**src/rtl/regfile_dump_ctrl_pkg.sv**
```systemverilog
// Shared register-bus widths and the dump sequencer state encoding,
// also used by the trace formatter.
package regfile_dump_ctrl_pkg;

    localparam int unsigned REG_DATA_W = 16;
    localparam int unsigned REG_ADDR_W = 4;
    localparam int unsigned REG_COUNT  = 16;

    typedef enum logic [1:0] {
        IDLE = 2'd0,
        READ = 2'd1,
        HOLD = 2'd2,
        FIN  = 2'd3
    } dump_state_t;

endpackage

```
**src/rtl/regfile_dump_ctrl.sv**
```systemverilog
// Register-file dump sequencer: scans every register through the sampling
// read port and streams (addr, data, last) words over valid/ready.
module regfile_dump_ctrl
    import regfile_dump_ctrl_pkg::*;
#(
    parameter int DATA_W   = REG_DATA_W,
    parameter int ADDR_W   = REG_ADDR_W,
    parameter int NUM_REGS = REG_COUNT
) (
    input  logic              clk,
    input  logic              rst,
    input  logic              start,
    input  logic              abort,
    output logic              busy,
    output logic              done,
    output logic              rse,
    output logic [ADDR_W-1:0] rsaddr,
    input  logic [DATA_W-1:0] rsdata,
    output logic              out_valid,
    input  logic              out_ready,
    output logic [ADDR_W-1:0] out_addr,
    output logic [DATA_W-1:0] out_data,
    output logic              out_last
);

    localparam logic [ADDR_W-1:0] LAST_ADDR = ADDR_W'(NUM_REGS - 1);

    dump_state_t       state_q, state_d;
    logic [ADDR_W-1:0] counter_q, counter_d;
    logic              valid_d, last_d;
    logic [ADDR_W-1:0] addr_d;
    logic [DATA_W-1:0] data_d;

    always_ff @(posedge clk) begin
        if (rst) begin
            state_q   <= IDLE;
            counter_q <= '0;
            out_valid <= 1'b0;
            out_last  <= 1'b0;
            out_addr  <= '0;
            out_data  <= '0;
        end else begin
            state_q   <= state_d;
            counter_q <= counter_d;
            out_valid <= valid_d;
            out_last  <= last_d;
            out_addr  <= addr_d;
            out_data  <= data_d;
        end
    end

    always_comb begin
        state_d   = state_q;
        counter_d = counter_q;
        valid_d   = out_valid;
        last_d    = out_last;
        addr_d    = out_addr;
        data_d    = out_data;
        rse       = 1'b0;
        rsaddr    = '0;
        done      = 1'b0;
        busy      = (state_q != IDLE);

        case (state_q)
            IDLE: begin
                if (start && !abort) begin
                    counter_d = '0;
                    state_d   = READ;
                end
            end
            READ: begin
                rse    = 1'b1;
                rsaddr = counter_q;
                if (abort) begin
                    state_d = IDLE;
                    valid_d = 1'b0;
                    last_d  = 1'b0;
                end else begin
                    data_d  = rsdata;
                    addr_d  = counter_q;
                    last_d  = (counter_q == LAST_ADDR);
                    valid_d = 1'b1;
                    state_d = HOLD;
                end
            end
            HOLD: begin
                rsaddr = counter_q;
                // abort wins over a same-cycle accept: the word is not delivered
                if (abort) begin
                    state_d = IDLE;
                    valid_d = 1'b0;
                    last_d  = 1'b0;
                end else if (out_valid && out_ready) begin
                    valid_d = 1'b0;
                    if (out_last) begin
                        state_d = FIN;
                    end else begin
                        counter_d = counter_q + 1'b1;
                        state_d   = READ;
                    end
                end
            end
            FIN: begin
                state_d = IDLE;
                if (abort) begin
                    valid_d = 1'b0;
                    last_d  = 1'b0;
                end else begin
                    done = 1'b1;
                end
            end
            default: state_d = IDLE;
        endcase
    end

endmodule

```
**config.mk**
```make
export PLATFORM = ihp-sg13g2
export DESIGN_NAME = regfile_dump_ctrl
export DESIGN_NICKNAME = d
export VERILOG_FILES = /design/src/rtl/regfile_dump_ctrl_pkg.sv /design/src/rtl/regfile_dump_ctrl.sv
export SDC_FILE = /design/constraint.sdc
export NUM_CORES = 1
export LEC_CHECK = 0
export BUFFER_PORTS_ARGS = -buffer_cell sg13g2_buf_4
export CAP_MARGIN = 20
export CORE_MARGIN = 25
export CORE_UTILIZATION = 29
export CTS_BUF_LIST = sg13g2_buf_4
export DETAILED_ROUTE_END_ITERATION = 8
export PLACE_DENSITY_LB_ADDON = 0.12
export SYNTH_ARGS = -nofsm -noshare
export SYNTH_HDL_FRONTEND = slang
export SYNTH_SLANG_ARGS = --single-unit
```
**constraint.sdc**
```tcl
create_clock -name clk -period 1.01 [get_ports clk]
set_input_delay 0.202 -clock clk [delete_from_list [all_inputs] [get_ports clk]]
set_output_delay 0.202 -clock clk [all_outputs]
set_load 0.005 [all_outputs]
```
==> run metrics <==
CP Buf/Inv Count=1; Pre-antenna DRT Iters=4; largest net degree at the start of global routing=9; GRT Residual Overflow=0; Worst-Skew Late Latency=approximately 0.19 ns; syn avg cell area=approximately 17 sq um; Hold Crit Endpoint=out_addr[1]; multi-input logic area=approximately 0.0012 sq mm; Metal2 wire length=3160 um; Min Clock Period, post-route=just under 1 ns; CTS tree=built; Total GRT Usage=0.0369; final setup fails=0; pins over their fanout limit=0; Critical Path Source Type=register; Worst R2R End=out_data[12]; min-delay worst type=in -> reg; first-pass GRT wire length=a little under 9000 um; DRC violations left=0; Root Driver=buf_4; DRT antenna net count=0; Crit. Startpoint=state_q[0]; Initial Utilization=0.299; Core Area=just over 0.009 sq mm; Post-DP Area=~0.0036 sq mm; Tap Cells=0; largest area contributor in the synthesized netlist=dfrbpq_1; design area=0.00377 sq mm; Tot Pwr=roughly 2100 uW; FF+latch count, synth=28; Metal3 wire length=roughly 2600 um; final hold violation count=0; Rel. slew slack=0.927; Vias=about 1.2k; critical path class=reg -> out; Hold-fix buffers, CTS=0; Net Sw Power=approximately 310 uW; cell count after synthesis=157; Ys Warns=1; die area=0.0216 sq mm; Worst Setup End Kind=primary output; Power Dens Cells=about 560 mW/mm^2; internal power=1790 uW; Sw Share=0.148; # diodes=0; 1st-iter DRT viols=about 60; Filler cells=between 500 and 600; CTS Buf Count=5; Chip Width=approximately 150 um; distinct cell type count after synthesis=27; P_leak=0.354 uW; Setup TNS=0 ns; maximum clock path buffer count=2; storage element area=between 0.001 and 0.0015 sq mm; status=finished clean; post-synthesis cell area=0.00273 sq mm; fraction of layout cells with a size suffix above 1=0.462; Die Ht=147 um; clk sink count=28; Clk pwr share=0.195; DR WL Metal4=0 um; sequential share of power=0.725; RSZ-0062 raised after global routing=yes; post-synth top area share=0.503; vias in the first global route=~1.3k; Core Rows=25; Clk pin slew, worst setup/hold paths=approximately 0.05 ns; reg2reg start=state_q[1]; min-delay src=rst; R2R setup slack=approximately 0.070 ns; Min Hold Slack=0.157 ns; Worst EP arrival=around 0.8 ns; wire per inst=23.1 um; Cells on Worst Hold Path=2; H-tree depth=2; required time of the critical path=between 0.8 and 0.9 ns; synth top area cells=dfrbpq_1 50%, a21oi_2 11%, nand2_2 8.0%; area grow syn2layout=38.4%; Worst Skew=about 0.0026 ns; DP HPWL=around 4800 um; fin nets=272; I/O pin count=50; worst vdd ir=11800 uV; commonest non-fill, non-tap cell in the layout=buf_4; depth of the worst register-to-register path=6; Worst path slowest cell=dfrbpq_2; Via density=between 4 and 5; RD Place Congestion=just over 0.5; worst-path cell chain=nand2b_2, nand2_2, and2_1, buf_4; CP max FO=4; Max Cap Viol=0; Combinational Power Share=0.080; Seq/Total Area, Yosys=0.503; port buffer count=49; commonest cells after routing, fill and taps aside=56 x buf_4, 28 x tiehi, 26 x dfrbpq_1; WL final=between 5000 and 6000 um; critical path's largest stage delay=0.21 ns; pins over their slew limit=0; CP delay by family, top=simple AND/OR/NAND/NOR gates; Fmax achieved=between 1000 and 1500 MHz; initial antenna violation count=0; worst-margin pin slew=0.183 ns; period utilization=0.969
==> power by group through the flow <==
stage	combinational, uW	sequential [uW]	clock, uW
after floorplan	79.2	1540	0
after global placement	163	1540	0
after detailed placement	161	1540	0
after CTS	164	1520	432
after global routing	185	1520	477
final	168	1520	409
==> cells by family (layout without fill, tap and decap cells) <==
group	count (synthesis)	after routing	synth area share
other	1	28	0.00266
muxes	1	1	0.00666
buffers and inverters	14	79	0.0606
DFF	28	28	0.503
and+or+nand+nor	77	77	0.265
AOI/OAI and AO/OA	36	36	0.162
==> metrics by stage <==
step,util,setup WS [ns],cells
2_1_floorplan,-,0.180,184
3_3_place_gp,0.397,-0.0148,239
3_5_place_dp,0.397,0.0140,239
4_1_cts,0.408,0.00647,246
5_1_grt,0.414,-0.0289,249
6_report,0.414,0.0310,249
==> state kept, by name, indices dropped and copies added, names as in the netlist <==
register,count
out_last,1
counter_q,4
state_q,2
out_data,16
out_valid,1
out_addr,4
==> routing by layer <==
metal,GRT usage,vias up,share of wire
Metal4,0,0,0
Metal5,0,-,0
Metal1,-,695,-
Metal3,0.0625,0,0.45
Metal2,0.0878,504,0.55
==> synth_stat cells <==
cell type and number:
nand2b_2 3, nor4_2 1, buf_1 2, nand2_1 22, a21oi_2 20, nand2b_1 6
mux2_1 1, nand3b_1 2, buf_2 3, nand3_1 2, nor2_2 1, inv_1 3
buf_8 3, and2_1 5, nor2b_1 3, dfrbpq_1 28, o21ai_1 7, nand2_2 20
buf_4 2, a22oi_1 3, a21oi_1 6, nor4_1 1, inv_2 1, or2_1 1
nor3_1 3, tiehi 1, nor2_1 7
==> final cells by class <==
class / count / area share
Sequential cell: 28 / 0.365
Inverter: 4 / 0.00625
Clock buffer: 5 / 0.0192
Tie cell: 28 / 0.0539
Multi-Input combinational cell: 114 / 0.315
Timing Repair Buffer: 70 / 0.241
==> how the worst max path moves through the flow <==
stage / end / cells past startpoint / slack, ns
floorplan: out_addr[1] / 6 / 0.18
global placement: counter_q[2] / 5 / -0.01
detailed placement: counter_q[3] / 5 / 0.01
CTS: rse / 4 / 0.006
global route: rsaddr[1] / 4 / -0.03
finish: rsaddr[2] / 4 / 0.03
==> timing repair <==
action | 4_1_cts | 5_1_grt
gates cloned | 0 | 0
setup buffers | 2 | 3
resized for setup | 5 | 6
pin swaps | 0 | 1
hold endpoints to repair | 0 | 0
endpoints found under the setup margin | 5 | 29
(Power assumes the default switching activity.)
